$ cat config.mk
export PLATFORM = asap7
export DESIGN_NAME = risc5_intctl_flat
export DESIGN_NICKNAME = d
export VERILOG_FILES = /design/src/rtl/risc5_intctl_if.sv /design/src/rtl/risc5_intctl.sv /design/src/flat_wrapper.sv
export SDC_FILE = /design/constraint.sdc
export NUM_CORES = 1
export LEC_CHECK = 0
export BUFFER_PORTS_ARGS = -buffer_cell BUFx4_ASAP7_75t_R
export CORE_UTILIZATION = 50
export CORNER = WC
export CTS_CLUSTER_DIAMETER = 20
export DETAILED_ROUTE_END_ITERATION = 8
export PLACE_DENSITY = 0.79
export SETUP_SLACK_MARGIN = 50.0
export SYNTH_ARGS = -nofsm -noshare
export SYNTH_HDL_FRONTEND = slang
export SYNTH_SLANG_ARGS = --single-unit
$ cat constraint.sdc
# times in ps, capacitances in fF
create_clock -name clk -period 1045 [get_ports clk]
set_input_delay 104.5 -clock clk [delete_from_list [all_inputs] [get_ports clk]]
set_output_delay 104.5 -clock clk [all_outputs]
set_load 3 [all_outputs]
$ cat src/rtl/risc5_intctl_if.sv
// CPU/IO-bus side bundle of the interrupt controller: irq lines, CPU handshake, register port.
// master drives requests/strobes, slave (the controller) drives req/vec/rdata.
interface risc5_intctl_if #(
    parameter int NIRQ = 8,
    parameter int PCW  = 22
);
    logic [NIRQ-1:0] irq;
    logic            cpu_ie;
    logic            ack;
    logic            rti;
    logic            req;
    logic [PCW-1:0]  vec;
    logic            wr;
    logic            rd;
    logic [1:0]      adr;
    logic [31:0]     wdata;
    logic [31:0]     rdata;

    modport master (
        output irq, cpu_ie, ack, rti, wr, rd, adr, wdata,
        input  req, vec, rdata
    );

    modport slave (
        input  irq, cpu_ie, ack, rti, wr, rd, adr, wdata,
        output req, vec, rdata
    );
endinterface

$ cat src/rtl/risc5_intctl.sv
// Vectored, nesting interrupt controller: irq edge-to-req latency 3 clocks, level 2 clocks.
// No backpressure: req is held until ack; ack/rti/register writes act at the sampling edge.
module risc5_intctl #(
    parameter int NIRQ       = 8,
    parameter int PCW        = 22,
    parameter int VEC_BASE   = 1,
    parameter int VEC_STRIDE = 2
) (
    input  logic           clk,
    input  logic           rst,
    risc5_intctl_if.slave  bus
);
    typedef logic [NIRQ-1:0] chan_t;

    chan_t s1, s2, s3;
    chan_t pend_e, en, mode, isr;
    chan_t edge_det, pend, top_oh, below_top, elig, id_oh, pend_clr, isr_n;
    logic [4:0] top, id;
    logic ack_fire, pend_wr;
    logic unused_ok;

    assign edge_det = s2 & ~s3;
    assign pend     = (mode & s2) | (~mode & pend_e);

    // Lowest set bit of ISR; minus one gives the mask of strictly higher priorities
    // (all ones when nothing is in service).
    assign top_oh    = isr & (~isr + chan_t'(1));
    assign below_top = top_oh - chan_t'(1);
    assign elig      = pend & en & below_top;
    assign id_oh     = elig & (~elig + chan_t'(1));

    always_comb begin
        top = '0;
        id  = '0;
        for (int i = NIRQ - 1; i >= 0; i--) begin
            if (isr[i])
                top = 5'(i);
            if (elig[i])
                id = 5'(i);
        end
    end

    assign bus.req  = bus.cpu_ie & (|elig);
    assign bus.vec  = PCW'(VEC_BASE) + PCW'(id) * PCW'(VEC_STRIDE);
    assign ack_fire = bus.ack & bus.req;
    assign pend_wr  = bus.wr && (bus.adr == 2'd1);

    assign pend_clr = (pend_wr ? bus.wdata[NIRQ-1:0] : '0) | (ack_fire ? id_oh : '0);
    // rti retires the innermost level before ack pushes the new one.
    assign isr_n    = (isr & ~(bus.rti ? top_oh : '0)) | (ack_fire ? id_oh : '0);

    always_ff @(posedge clk or posedge rst) begin
        if (rst) begin
            s1     <= '0;
            s2     <= '0;
            s3     <= '0;
            pend_e <= '0;
            isr    <= '0;
            en     <= '0;
            mode   <= '0;
        end else begin
            s1     <= bus.irq;
            s2     <= s1;
            s3     <= s2;
            pend_e <= edge_det | (pend_e & ~pend_clr);
            isr    <= isr_n;
            if (bus.wr && (bus.adr == 2'd0))
                en <= bus.wdata[NIRQ-1:0];
            if (bus.wr && (bus.adr == 2'd2))
                mode <= bus.wdata[NIRQ-1:0];
        end
    end

    always_comb begin
        bus.rdata = '0;
        case (bus.adr)
            2'd0: bus.rdata = 32'(en);
            2'd1: bus.rdata = 32'(pend);
            2'd2: bus.rdata = 32'(mode);
            default: begin
                bus.rdata[31]   = |isr;
                bus.rdata[16]   = bus.req;
                bus.rdata[12:8] = id;
                bus.rdata[4:0]  = top;
            end
        endcase
    end

    // Reads are side-effect free, so rd and the unused wdata bits are not needed.
    assign unused_ok = ^{bus.rd, bus.wdata};
endmodule

$ cat src/flat_wrapper.sv
// flat-port wrapper written by rule: the top's interface ports become plain ports
module risc5_intctl_flat 
#(
    parameter int NIRQ       = 8,
    parameter int PCW        = 22,
    parameter int VEC_BASE   = 1,
    parameter int VEC_STRIDE = 2
)
  (clk, rst, bus_irq, bus_cpu_ie, bus_ack, bus_rti, bus_wr, bus_rd, bus_adr, bus_wdata, bus_req, bus_vec, bus_rdata);
  risc5_intctl_if #(.NIRQ(NIRQ), .PCW(PCW)) bus_i ();
  input  logic clk;
  input  logic rst;
  input wire logic [$bits(bus_i.irq)-1:0] bus_irq;
  input wire logic [$bits(bus_i.cpu_ie)-1:0] bus_cpu_ie;
  input wire logic [$bits(bus_i.ack)-1:0] bus_ack;
  input wire logic [$bits(bus_i.rti)-1:0] bus_rti;
  input wire logic [$bits(bus_i.wr)-1:0] bus_wr;
  input wire logic [$bits(bus_i.rd)-1:0] bus_rd;
  input wire logic [$bits(bus_i.adr)-1:0] bus_adr;
  input wire logic [$bits(bus_i.wdata)-1:0] bus_wdata;
  output wire logic [$bits(bus_i.req)-1:0] bus_req;
  output wire logic [$bits(bus_i.vec)-1:0] bus_vec;
  output wire logic [$bits(bus_i.rdata)-1:0] bus_rdata;
  assign bus_i.irq = bus_irq;
  assign bus_i.cpu_ie = bus_cpu_ie;
  assign bus_i.ack = bus_ack;
  assign bus_i.rti = bus_rti;
  assign bus_i.wr = bus_wr;
  assign bus_i.rd = bus_rd;
  assign bus_i.adr = bus_adr;
  assign bus_i.wdata = bus_wdata;
  assign bus_req = bus_i.req;
  assign bus_vec = bus_i.vec;
  assign bus_rdata = bus_i.rdata;
  risc5_intctl #(.NIRQ(NIRQ), .PCW(PCW), .VEC_BASE(VEC_BASE), .VEC_STRIDE(VEC_STRIDE)) u_core (.clk(clk), .rst(rst), .bus(bus_i));
endmodule
* After elaboration in Yosys (flattened, before gate mapping)
Cells that the tools add are included.
** Operators by class
- Add/sub/neg operators :: 4
- Equal/unequal tests :: 2
- Mux-type cells :: 24
- Bitwise gates (word level) :: 21
- Reduce and logical (&&, ||, !) cells :: 7
** Operators by type and width (number)
- $and A8 B8 Y8 :: 9
- $mux W3 :: 17
- $not A8 Y8 :: 6
- $or A8 B8 Y8 :: 4
- $mux W8 :: 3
- $add A8 B1 Y8 const B :: 2
- $reduce_or A8 Y1 :: 2
- $pmux W5 S3 :: 1
- $pmux W3 S3 :: 1
- $sub A8 B1 Y8 const B :: 1
- $add A1 B4 Y5 const A :: 1
- $logic_and A1 B1 Y1 :: 3
- $reduce_or A3 Y1 :: 1
- $and A1 B1 Y1 :: 2
- $eq A2 B1 Y1 const B :: 1
- $eq A2 B2 Y1 const B :: 1
- $logic_not A2 Y1 :: 1
- $mux W1 :: 2
** Storage, ports and cells
- Register bits :: 56
- Output and inout bits :: 55
- Word-level logic and storage cells :: 65

* Logic depth before layout (Yosys ltp)
Gate-level depths: netlist of run 1.
- Word-level depth :: 14
- Mapped depth :: 7
- Mapped depth without buffers :: 6

* Worst setup path before layout of run 1
No wires, ideal clock.
- Path type :: reg-to-output
- Start :: register u_core.isr[1]
- End :: output port bus_rdata[9]
- Arrival time :: 407.2 ps
- Required time :: 940.5 ps
- Slack :: 533.3 ps
- Cell stages (with the launch flop) :: 7
- Buffers on the path :: 0
- Cell sequence :: DFFASRHQNx1 AND3x4 AND5x1 NAND2x1 AO32x1 AOI21x1 AND3x1
** On the way
- Word-level cells in the longest chain between the ends :: 14
** Ends and longest elaborated chain
- start, declared :: RTL line risc5_intctl.sv:16 : chan_t pend_e, en, mode, isr;
- start signal, assigned :: RTL line risc5_intctl.sv:66 : isr <= isr_n;
- $not A8 Y8 :: RTL line risc5_intctl.sv:27 : assign top_oh = isr & (~isr + chan_t'(1));
- $add A8 B1 Y8 :: RTL line risc5_intctl.sv:27
- $and A8 B8 Y8 (*) :: RTL line risc5_intctl.sv:27
- $sub A8 B1 Y8 (*) :: RTL line risc5_intctl.sv:28 : assign below_top = top_oh - chan_t'(1);
- $and A8 B8 Y8 (*) :: RTL line risc5_intctl.sv:29 : assign elig = pend & en & below_top;
- $mux W3 (6 in series) :: RTL line risc5_intctl.sv:38 : if (elig[i])
- $mux W3 (*) (2 in series) :: RTL line risc5_intctl.sv:38
- $mux W3 (*) :: RTL line risc5_intctl.sv:76 : case (bus.adr)
- end, declared :: RTL line flat_wrapper.sv:23 : output wire logic [$bits(bus_i.rdata)-1:0] bus_rdata;
Every way passes the cells marked *; elsewhere a longest branch is shown, timed or not.

* Final worst setup path of run 1
- Start :: register u_core.isr[0]
- End :: output port bus_rdata[16]
** On the way
- Word-level cells in the longest chain between the ends :: 8
** Ends and longest elaborated chain
- $not A8 Y8 :: RTL line risc5_intctl.sv:27
- $add A8 B1 Y8 :: RTL line risc5_intctl.sv:27
- $and A8 B8 Y8 (*) :: RTL line risc5_intctl.sv:27
- $sub A8 B1 Y8 (*) :: RTL line risc5_intctl.sv:28
- $and A8 B8 Y8 (*) :: RTL line risc5_intctl.sv:29
- $reduce_or A8 Y1 (*) :: RTL line risc5_intctl.sv:43 : assign bus.req = bus.cpu_ie & (|elig);
- $and A1 B1 Y1 (*) :: RTL line risc5_intctl.sv:43
- $mux W1 (*) :: RTL line risc5_intctl.sv:76
Marked as above.

==> qor.csv, run 1 <==
stage,metric,value,unit
detailed_routing,postRouteAntennaNets,0,
place,port_buffers,40,
finish,n_antenna_cell,0,
place,dp_hpwl,651,µm
detailed_routing,initialDrtViolationCount,74,
global_route,grt_pass1_vias,3002,
global_route,grt_pass1_wl,1.378,mm
clock_tree,clock_tree.root_cell,BUFx2,
clock_tree,cts.sinks,56,
worst_hold_path,hold_end,u_core.s1[7]$_DFF_PP0_,
die,dieArea,134.3,µm²
worst_setup_path,end_kind,output pin,
worst_setup_path,critical_path_class,flip-flop to output pin,
worst_setup_path,r2r-start,u_core.isr[0]$_DFF_PP0_,
pwr,power_frac_clock,0.154,
sta,max_freq,1452,MHz
worst_setup_path,cp.required,941,ps
pwr,p_seq_frac,0.388,
sta,rsz0062_at_grt,false,
pwr,p_per_area,2708,nW/µm²
logic_synthesis,syn_avg_cell_area,0.1372,µm²
finish,fin_nets,473,
die,core_area,90.32,µm²
finish,drive_gt1_frac,0.2659,
die,rows,35,
place,dpl.cell_count,487,
detailed_routing,routed_wirelength,835,µm
finish,multi_input_area,18.85,µm²
detailed_routing,vias,3159,
clock_tree,cts.reportedPaths.clkPinSlew,74,ps
worst_setup_path,crit_buf_inv,1,
sta,setup_viol_count_final,0,
clock_tree,cts_buffers,5,
pwr,internal-power,0.00008879,W
pwr,leakagePower,464.3,nW
clock_tree,clockBufferDepth,2,
worst_hold_path,min_path_type,input port to flip-flop,
sta,period_needed,688.8,ps
worst_setup_path,crit_family,simple AND/OR/NAND/NOR gates,
worst_hold_path,worstHoldStart,bus_irq[7],
worst_setup_path,path_cells,AND4x2 > OA211x2 > AO22x2 > OR2x2 > OR2x4 > AND4x1 > BUFx4,
sta,fin_crit_sh,0.6591,
logic_synthesis,ys_types,34,
finish,regArea,21.23,µm²
clock_tree,cts_setup_buffers,0,
logic_synthesis,syn_area,45.97,µm²
worst_setup_path,r2r_cells,6,
clock_tree,cts_tree,built,
finish,syn_to_final_growth,15.51,%
clock_tree,ctsHoldBuffers,0,
clock_tree,post_cts_resized,0,
worst_setup_path,crit_slowest_cell,DFFASRHQNx1,
clock_tree,clock_latency,88,ps
logic_synthesis,ys_async_sr_fraction,1.000,
worst_setup_path,worstSetupPathDepth,7,
logic_synthesis,ys_ff_latch,56,
finish,post_layout_nonfiller_instances,495,
pwr,vdd_ir_drop_max,0.8856,mV
sta,worstMarginPinSlew,232.1,ps
logic_synthesis,ys_warn_count,1,
status,status,finished clean,
pwr,swShare,0.3792,
detailed_routing,viasPerCell,6.382,
finish,nFillCells,501,
sta,setup-tns-final,0,ps
worst_setup_path,start_kind,flip-flop,
sta,hold_slack,14.53,ps
sta,slew_headroom,0.2746,
logic_synthesis,synth_seq_area_share,0.4618,
global_route,grt_max_degree,33,
run,maxCapViolations,0,
pwr,p_comb_frac,0.458,
clock_tree,h-tree-depth,2,
pwr,p_switching,0.00005451,W
worst_setup_path,max_stage_delay,155,ps
worst_setup_path,r2r_slack,559,ps
place,gp_congestion,0.5871,
global_route,grtUsageTotal,0.07774,
die,die_w,11.59,µm
logic_synthesis,ys.flop_type,DFFASRHQNx1,
detailed_routing,drc_errors,0,
detailed_routing,wl_per_cell,1.687,µm
logic_synthesis,netlist_instances,335,
sta,skew,11.70,ps
worst_setup_path,crit_arrival,584,ps
die,start_util,0.5090,
worst_setup_path,critical_path.max_fanout,10,
sta,slew_viol_final,0,
sta,final_hold_viol_count,0,
detailed_routing,drtPass1Iterations,3,
die,ioPinCount,104,
worst_setup_path,worstReg2RegEnd,u_core.pend_e[6]$_DFF_PP0_,
die,fp.dieH,11.59,µm
global_route,grt-ovfl-total,0,
worst_hold_path,holdPathStages,1,
final cells by class:
| cell class | instances | area share |
|---|---|---|
| sequential | 56 | 0.3998 |
| multi-input combinational | 180 | 0.3550 |
| timing repair buffer | 41 | 0.07825 |
| tie | 94 | 0.07743 |
| tap | 70 | 0.03844 |
| inverter | 46 | 0.03817 |
| clock buffer | 8 | 0.01290 |
power by group through the flow:
| stage | logic (W) | registers (W) | clock network (W) |
|---|---|---|---|
| floorplan | 0.0000554 | 0.0000559 | 0 |
| global placement | 0.0000652 | 0.0000569 | 0 |
| detailed placement | 0.0000656 | 0.0000571 | 0 |
| CTS | 0.0000658 | 0.0000558 | 0.0000225 |
| global route | 0.0000691 | 0.0000564 | 0.0000240 |
| finish | 0.0000659 | 0.0000558 | 0.0000221 |
cells in the mapped netlist, drive strengths merged (4+ instances only):
library cell	instances	share of area
AND3	13	0.027
DFFASRHQN	56	0.46
AO32	5	0.013
OA211	7	0.018
NAND2	34	0.065
OAI22	8	0.025
BUF	51	0.082
AO22	4	0.012
AND2	11	0.021
AO21	12	0.023
INV	46	0.044
AOI21	10	0.025
OA21	31	0.069
NOR2	5	0.0095
AND4	8	0.019
OAI21	6	0.015
OR3	10	0.019
OR2	4	0.0082
registers in the layout, indices dropped and copies added (netlist names):
register and count:
u_core.s2 8, u_core.isr 8, u_core.pend_e 8, u_core.s3 8, u_core.en 8, u_core.s1 8
u_core.mode 8
cells by family (layout without fill, tap and decap cells):
logic type,after synthesis,after routing,synth area share
buffers and inverters,97,95,0.1262
other,2,94,0.001903
AOI/OAI and AO/OA,89,89,0.2249
DFF,56,56,0.4618
and+or+nand+nor,91,91,0.1852
layer usage:
layer | routed length [µm] | GRT usage
M2 | 291 | 0.1797
M3 | 395 | 0.1502
M4 | 100 | 0.02438
M5 | 48 | 0.02925
M6 | 0 | 0
M7 | 0 | 0
worst max path at each step:
stage / to / startpoint / slack, ps
2_1_floorplan: bus_rdata[9] / u_core.isr[1]$_DFF_PP0_ / 533
5_1_grt: bus_rdata[16] / u_core.isr[0]$_DFF_PP0_ / 335
3_5_place_dp: bus_rdata[1] / bus_adr[0] / 463
6_report: bus_rdata[16] / u_core.isr[0]$_DFF_PP0_ / 356
4_1_cts: bus_rdata[16] / u_core.isr[0]$_DFF_PP0_ / 356
3_3_place_gp: bus_rdata[1] / bus_adr[0] / 467
cell usage in the layout, fill, tap and decap left out, types with 10 or more instances in the layout:
master       synthesis  layout
TIEHIx1              1      57
DFFASRHQNx1         56      56
INVx1               46      45
BUFx4                0      40
TIELOx1              1      37
NAND2x1             34      34
OA21x2              31      31
AO21x1              12      12
AND3x1              12      12
AND2x2              11      11
OR3x1               10      10
AOI21x1             10      10
through the flow:
step	util	area [µm²]	setup slack, ps	power [W]
after floorplan	-	49.99	533.3	0.0001113
after global placement	0.5803	52.42	467.2	0.0001221
after detailed placement	0.5803	52.42	462.6	0.0001227
after CTS	0.5879	53.10	356.1	0.0001441
after global routing	0.5879	53.10	335.3	0.0001495
final	0.5879	53.10	356.2	0.0001438
No activity file was read; power rests on OpenSTA's default activity.
==> inputs of run 2 (changes only) <==
CORE_UTILIZATION = 48   (was 50)
clock period = 630 ps   (was 1045 ps; I/O delays follow)
==> run 2 against run 1 <==
Compared with the run above:
- clock-buffer cell count is 1 lower
- critical endpoint unchanged
- largest power group unchanged
- hold slack worse by 6.8 ps
- design area is 7.2% higher
- combinational power is 110% higher
- via count is 7.7% higher
- sequential share of layout area is 2.7 points lower
- clock skew is 0.64 ps higher
- wire length is 11% higher
==> qor.csv, run 2 (synthesis results as in run 1) <==
stage,metric,value,unit,change
finish,syn_to_final_growth,23.88,%,was 15.51%
place,gp_congestion,0.5989,,was 0.5871
detailed_routing,drtPass1Iterations,4,,was 3
place,port_buffers,40,,unchanged
status,status,finished clean,,unchanged
worst_hold_path,holdPathStages,3,,was 1
sta,period_needed,577.3,ps,
pwr,p_per_area,4622,nW/µm²,was 2708 nW/µm²
clock_tree,clock_tree.root_cell,BUFx2,,unchanged
finish,fin_nets,511,,was 473
sta,worstMarginPinSlew,247.1,ps,was 232.1 ps
worst_setup_path,end_kind,output pin,,unchanged
sta,slew_viol_final,0,,unchanged
clock_tree,cts_buffers,5,,unchanged
worst_hold_path,hold_end,u_core.mode[7]$_DFFE_PP0P_,,was u_core.s1[7]$_DFF_PP0_
pwr,vdd_ir_drop_max,2.220,mV,was 0.8856 mV
die,rows,35,,unchanged
die,fp.dieH,11.79,µm,was 11.59 µm
sta,slew_headroom,0.2277,,was 0.2746
worst_hold_path,worstHoldStart,bus_wdata[7],,was bus_irq[7]
sta,setup-tns-final,0,ps,unchanged
die,dieArea,138.9,µm²,was 134.3 µm²
sta,final_hold_viol_count,0,,unchanged
sta,rsz0062_at_grt,true,,was false
detailed_routing,drc_errors,0,,unchanged
finish,final_common_cell,TIEHIx1,,unchanged
detailed_routing,wl_per_cell,1.737,µm,was 1.687 µm
clock_tree,clockBufferDepth,2,,unchanged
detailed_routing,postRouteAntennaNets,0,,unchanged
sta,max_freq,1732,MHz,
detailed_routing,initialDrtViolationCount,71,,was 74
finish,n_antenna_cell,0,,unchanged
worst_setup_path,r2r-start,u_core.isr[2]$_DFF_PP0_,,was u_core.isr[0]$_DFF_PP0_
finish,mostFrequentLayoutCells,"TIEHIx1, DFFASRHQNx1, INVx1",,unchanged
worst_setup_path,cp.required,567,ps,was 941 ps
sta,skew,12.34,ps,was 11.70 ps
clock_tree,h-tree-depth,2,,unchanged
worst_setup_path,crit_arrival,514,ps,was 584 ps
worst_setup_path,start_kind,flip-flop,,unchanged
detailed_routing,vias,3403,,was 3159
detailed_routing,viasPerCell,6.397,,was 6.382
clock_tree,cts.sinks,56,,unchanged
worst_setup_path,critical_path.max_fanout,4,,was 10
sta,fin_crit_sh,0.9163,,
global_route,grt-ovfl-total,0,,unchanged
global_route,grt_max_degree,37,,was 33
global_route,grt_pass1_wl,1.462,mm,was 1.378 mm
global_route,grtUsageTotal,0.08061,,was 0.07774
finish,utilization,0.6200,,was 0.5879
worst_hold_path,min_path_type,input port to flip-flop,,unchanged
run,maxCapViolations,0,,unchanged
global_route,grt_pass1_vias,3186,,was 3002
clock_tree,cts.reportedPaths.clkPinSlew,73,ps,was 74 ps
sta,setup_viol_count_final,0,,unchanged
pwr,leakagePower,529.7,nW,was 464.3 nW
die,core_area,91.85,µm²,was 90.32 µm²
place,dp_hpwl,668,µm,was 651 µm
die,ioPinCount,104,,unchanged
clock_tree,clock_latency,86,ps,was 88 ps
worst_setup_path,r2r_slack,154,ps,was 559 ps
detailed_routing,routed_wirelength,924,µm,was 835 µm
die,start_util,0.5005,,was 0.5090
worst_setup_path,critical_path_class,flip-flop to output pin,,unchanged
clock_tree,cts_tree,built,,unchanged
die,die_w,11.79,µm,was 11.59 µm
finish,drive_gt1_frac,0.3333,,was 0.2659
worst_setup_path,worstReg2RegEnd,u_core.isr[6]$_DFF_PP0_,,was u_core.pend_e[6]$_DFF_PP0_
worst_setup_path,r2r_cells,7,,was 6
==> run 2: changes by cell type in the layout (fill, tap and decap cells not counted), sizes merged <==
cell / previous run / this run
BUF: 49 / 86
==> run 2: cell type report <==
class | instances | area [µm²]
flip-flops and latches | 56 | 21.23
inverters | 46 | 2.027
repair buffers | 79 | 7.348
multi-input cells | 180 | 19.55
fillers | 477 | 34.90
clock buffers | 7 | 0.6415
tie cells | 94 | 4.112
well taps | 70 | 2.041
==> run 2: how the worst max path moves through the flow <==
stage                                  from       endpoint
finish              u_core.isr[2]$_DFF_PP0_  bus_rdata[16]
global route        u_core.isr[2]$_DFF_PP0_  bus_rdata[16]
CTS                 u_core.isr[2]$_DFF_PP0_   bus_rdata[8]
detailed placement  u_core.isr[1]$_DFF_PP0_        bus_req
global placement    u_core.isr[1]$_DFF_PP0_        bus_req
floorplan           u_core.isr[1]$_DFF_PP0_   bus_rdata[9]
==> run 2: worst max-delay path: stages (launching register included) <==
cell and delay (ps):
DFFASRHQNx1 129, AND4x2 50, OA211x2 60, AO22x2 50, OR2x2 41, OR2x6 41
AND4x1 27, BUFx6f 28
==> run 2: metal layers <==
metal / part of all wire / track usage / routed length, µm / up-vias
M7: 0 / 0 / 0 / -
M6: 0 / 0 / 0 / 0
M5: 0.055 / 0.02738 / 51 / 0
M4: 0.13 / 0.02442 / 117 / 55
M3: 0.49 / 0.1642 / 452 / 270
M2: 0.33 / 0.1798 / 303 / 1833
M1: - / - / - / 1245
==> run 2: stage by stage <==
| step | area [µm²] | std cells | hold WS, ps | setup slack [ps] | power (W) |
|---|---|---|---|---|---|
| final | 56.95 | 532 | 7.737 | 52.72 | 0.0002632 |
| after global routing | 56.95 | 532 | 2.861 | 41.27 | 0.0002718 |
| after CTS | 55.35 | 521 | 3.492 | 41.64 | 0.0002474 |
| after detailed placement | 52.50 | 488 | 67.64 | 111.9 | 0.0002038 |
| after global placement | 52.50 | 488 | 67.30 | 114.2 | 0.0002026 |
| after floorplan | 49.99 | 427 | 44.14 | 159.8 | 0.0001843 |
==> run 2: timing repair <==
item                                    in CTS  in global routing
endpoints found under the setup margin       6                  5
resized for setup                            4                 20
setup buffers                               11                  9
endpoints found under the hold margin        9                  2
pin swaps                                    6                 12
hold buffers                                15                  2
==> run 2: where the power goes <==
group	total, W	switching (W)	internal [W]	leakage (nW)
sequential	0.0000914	0.0000107	0.0000805	142
combinational	0.000136	0.0000647	0.0000707	378
clock	0.0000360	0.0000232	0.0000129	9.90
total	0.000263	0.0000986	0.000164	530
==> inputs of run 3 (changes only) <==
CORE_UTILIZATION = 40   (was 48)
PLACE_DENSITY = 0.66   (was 0.79)
clock period = 720 ps   (was 630 ps; I/O delays follow)
==> run 3 against run 2 <==
Compared with the run above:
- global-route usage is 1.1 points lower
- clock skew fell by 6.9 ps
- largest power group unchanged
- largest cell class unchanged
- critical endpoint unchanged
- first-iteration DRC count grew 63%
==> qor.csv, run 3 (synthesis results as in run 1) <==
stage,metric,value,unit,change
worst_hold_path,holdPathStages,2,,was 3
global_route,grt_max_degree,38,,was 37
worst_setup_path,r2r-start,u_core.isr[0]$_DFF_PP0_,,was u_core.isr[2]$_DFF_PP0_
detailed_routing,initialDrtViolationCount,116,,was 71
clock_tree,clock_tree.root_cell,BUFx4,,was BUFx2
finish,final_common_cell,TIEHIx1,,unchanged
sta,rsz0062_at_grt,false,,was true
clock_tree,clock_latency,86,ps,about the same
worst_setup_path,r2r_cells,6,,was 7
worst_setup_path,worstReg2RegEnd,u_core.pend_e[6]$_DFF_PP0_,,was u_core.isr[6]$_DFF_PP0_
worst_setup_path,start_kind,flip-flop,,unchanged
place,place_area,52.65,µm²,was 52.50 µm²
pwr,vdd_ir_drop_max,1.587,mV,was 2.220 mV
die,core_area,112.6,µm²,was 91.85 µm²
clock_tree,cts.reportedPaths.clkPinSlew,42,ps,was 73 ps
pwr,leakagePower,475.4,nW,was 529.7 nW
worst_setup_path,critical_path_class,flip-flop to output pin,,unchanged
finish,post_layout_nonfiller_instances,511,,was 532
clock_tree,cts_setup_buffers,0,,was 11
run,maxCapViolations,0,,unchanged
detailed_routing,drc_errors,0,,unchanged
place,dpl.cell_count,495,,was 488
place,port_buffers,40,,unchanged
finish,drive_gt1_frac,0.2794,,was 0.3333
detailed_routing,wl_per_cell,1.748,µm,was 1.737 µm
clock_tree,clockBufferDepth,2,,unchanged
sta,setup-tns-final,0,ps,unchanged
finish,n_antenna_cell,0,,unchanged
worst_setup_path,r2r_slack,239,ps,was 154 ps
die,ioPinCount,104,,unchanged
sta,slew_headroom,0.2264,,was 0.2277
detailed_routing,viasPerCell,6.160,,was 6.397
finish,utilization,0.4802,,was 0.6200
clock_tree,ctsHoldBuffers,8,,was 15
worst_setup_path,crit_arrival,573,ps,was 514 ps
status,status,finished clean,,unchanged
place,gp_congestion,0.5793,,was 0.5989
worst_hold_path,worstHoldStart,bus_rti,,was bus_wdata[7]
die,dieArea,161.8,µm²,was 138.9 µm²
place,dp_hpwl,682,µm,was 668 µm
worst_setup_path,crit_path_start,u_core.isr[0]$_DFF_PP0_,,was u_core.isr[2]$_DFF_PP0_
finish,fin_nets,481,,was 511
worst_setup_path,critical_path.max_fanout,10,,was 4
global_route,grt_pass1_wl,1.454,mm,was 1.462 mm
sta,fin_crit_sh,0.8962,,
finish,finalInstanceArea,54.06,µm²,was 56.95 µm²
worst_setup_path,cp.required,648,ps,was 567 ps
detailed_routing,routed_wirelength,893,µm,was 924 µm
worst_setup_path,crit_slowest_cell,DFFASRHQNx1,,unchanged
clock_tree,cts_buffers,5,,unchanged
detailed_routing,vias,3148,,was 3403
detailed_routing,postRouteAntennaNets,0,,unchanged
sta,skew,5.481,ps,was 12.34 ps
worst_setup_path,end_kind,output pin,,unchanged
finish,syn_to_final_growth,17.60,%,was 23.88%
clock_tree,h-tree-depth,2,,unchanged
die,start_util,0.4083,,was 0.5005
sta,period_needed,645.3,ps,
worst_setup_path,max_stage_delay,147,ps,was 129 ps
sta,slew_viol_final,0,,unchanged
worst_setup_path,path_cells,AND4x2 > OA211x2 > AO22x2 > OR2x2 > OR2x4 > AND4x1 > BUFx4,,was AND4x2 > OA211x2 > AO22x2 > OR2x2 > OR2x6 > AND4x1 > BUFx6f
global_route,grt-ovfl-total,0,,unchanged
die,die_w,12.72,µm,was 11.79 µm
die,fp.dieH,12.72,µm,was 11.79 µm
finish,mostFrequentLayoutCells,"TIEHIx1, DFFASRHQNx1, INVx1, BUFx4, TIELOx1",,"was TIEHIx1, DFFASRHQNx1, INVx1"
sta,worstMarginPinSlew,247.6,ps,was 247.1 ps
sta,max_freq,1550,MHz,
clock_tree,post_cts_resized,0,,was 4
sta,final_hold_viol_count,0,,unchanged
worst_hold_path,min_path_type,input port to flip-flop,,unchanged
sta,setup_viol_count_final,0,,unchanged
worst_hold_path,hold_end,u_core.isr[0]$_DFF_PP0_,,was u_core.mode[7]$_DFFE_PP0P_
clock_tree,cts.sinks,56,,unchanged
global_route,grt_pass1_vias,2946,,was 3186
detailed_routing,drtPass1Iterations,4,,unchanged
global_route,grtUsageTotal,0.06919,,was 0.08061
clock_tree,cts_tree,built,,unchanged
pwr,p_per_area,3959,nW/µm²,was 4622 nW/µm²
pwr,finalPower,0.0002140,W,was 0.0002632 W
die,rows,39,,was 35
[run 3: changes by cell type in the layout (fill, tap and decap cells not counted), moves of 4 or more]
cell    change
BUFx3       -4
BUFx6f      -7
BUFx4      +10
AND2x2      +4
AND2x4      -4
BUFx2      -28
[run 3: final cells by class]
cell class / count / area, µm²
fillers: 615 / 58.52
flip-flops and latches: 56 / 21.23
multi-input cells: 180 / 18.85
repair buffers: 49 / 4.739
tie cells: 94 / 4.112
well taps: 78 / 2.274
inverters: 46 / 2.027
clock buffers: 8 / 0.8311
[run 3: power by group]
group / switching [W] / leakage, nW / internal (W)
Sequential: 0.0000103 / 142 / 0.0000705
Combinational: 0.0000482 / 320 / 0.0000475
Clock: 0.0000213 / 13.4 / 0.0000156
[run 3: per-layer routing]
layer / global-route usage / vias to the layer above / wire length (µm) / part of all wire
M7: 0 / - / 0 / 0
M5: 0.02723 / 0 / 45 / 0.050
M4: 0.02148 / 52 / 79 / 0.088
M2: 0.1645 / 1724 / 351 / 0.39
M1: - / 1186 / - / -
M6: 0 / 0 / 0 / 0
M3: 0.1291 / 186 / 416 / 0.47
[run 3: metrics by stage]
step	hold WS [ps]	setup slack, ps
after global placement	67.57	173.6
after CTS	9.285	72.48
after global routing	9.226	53.93
after detailed placement	67.74	174.3
final	11.16	74.74
after floorplan	53.14	240.8
[run 3: worst max-delay path by stage]
stage                          endpoint  slack [ps]  depth (start not counted)
after global routing      bus_rdata[16]          54                          7
final                     bus_rdata[16]          75                          7
after CTS                 bus_rdata[16]          72                          7
after global placement    bus_rdata[16]         174                          7
after detailed placement  bus_rdata[16]         174                          7
after floorplan            bus_rdata[9]         241                          6
[run 3: worst max-delay path: cells and delay by family, from the launching register on]
| family | cells | cell delay, ps |
|---|---|---|
| AOI/OAI and AO/OA | 2 | 93 |
| buffers and inverters | 1 | 40 |
| DFF | 1 | 147 |
| and+or+nand+nor | 4 | 206 |
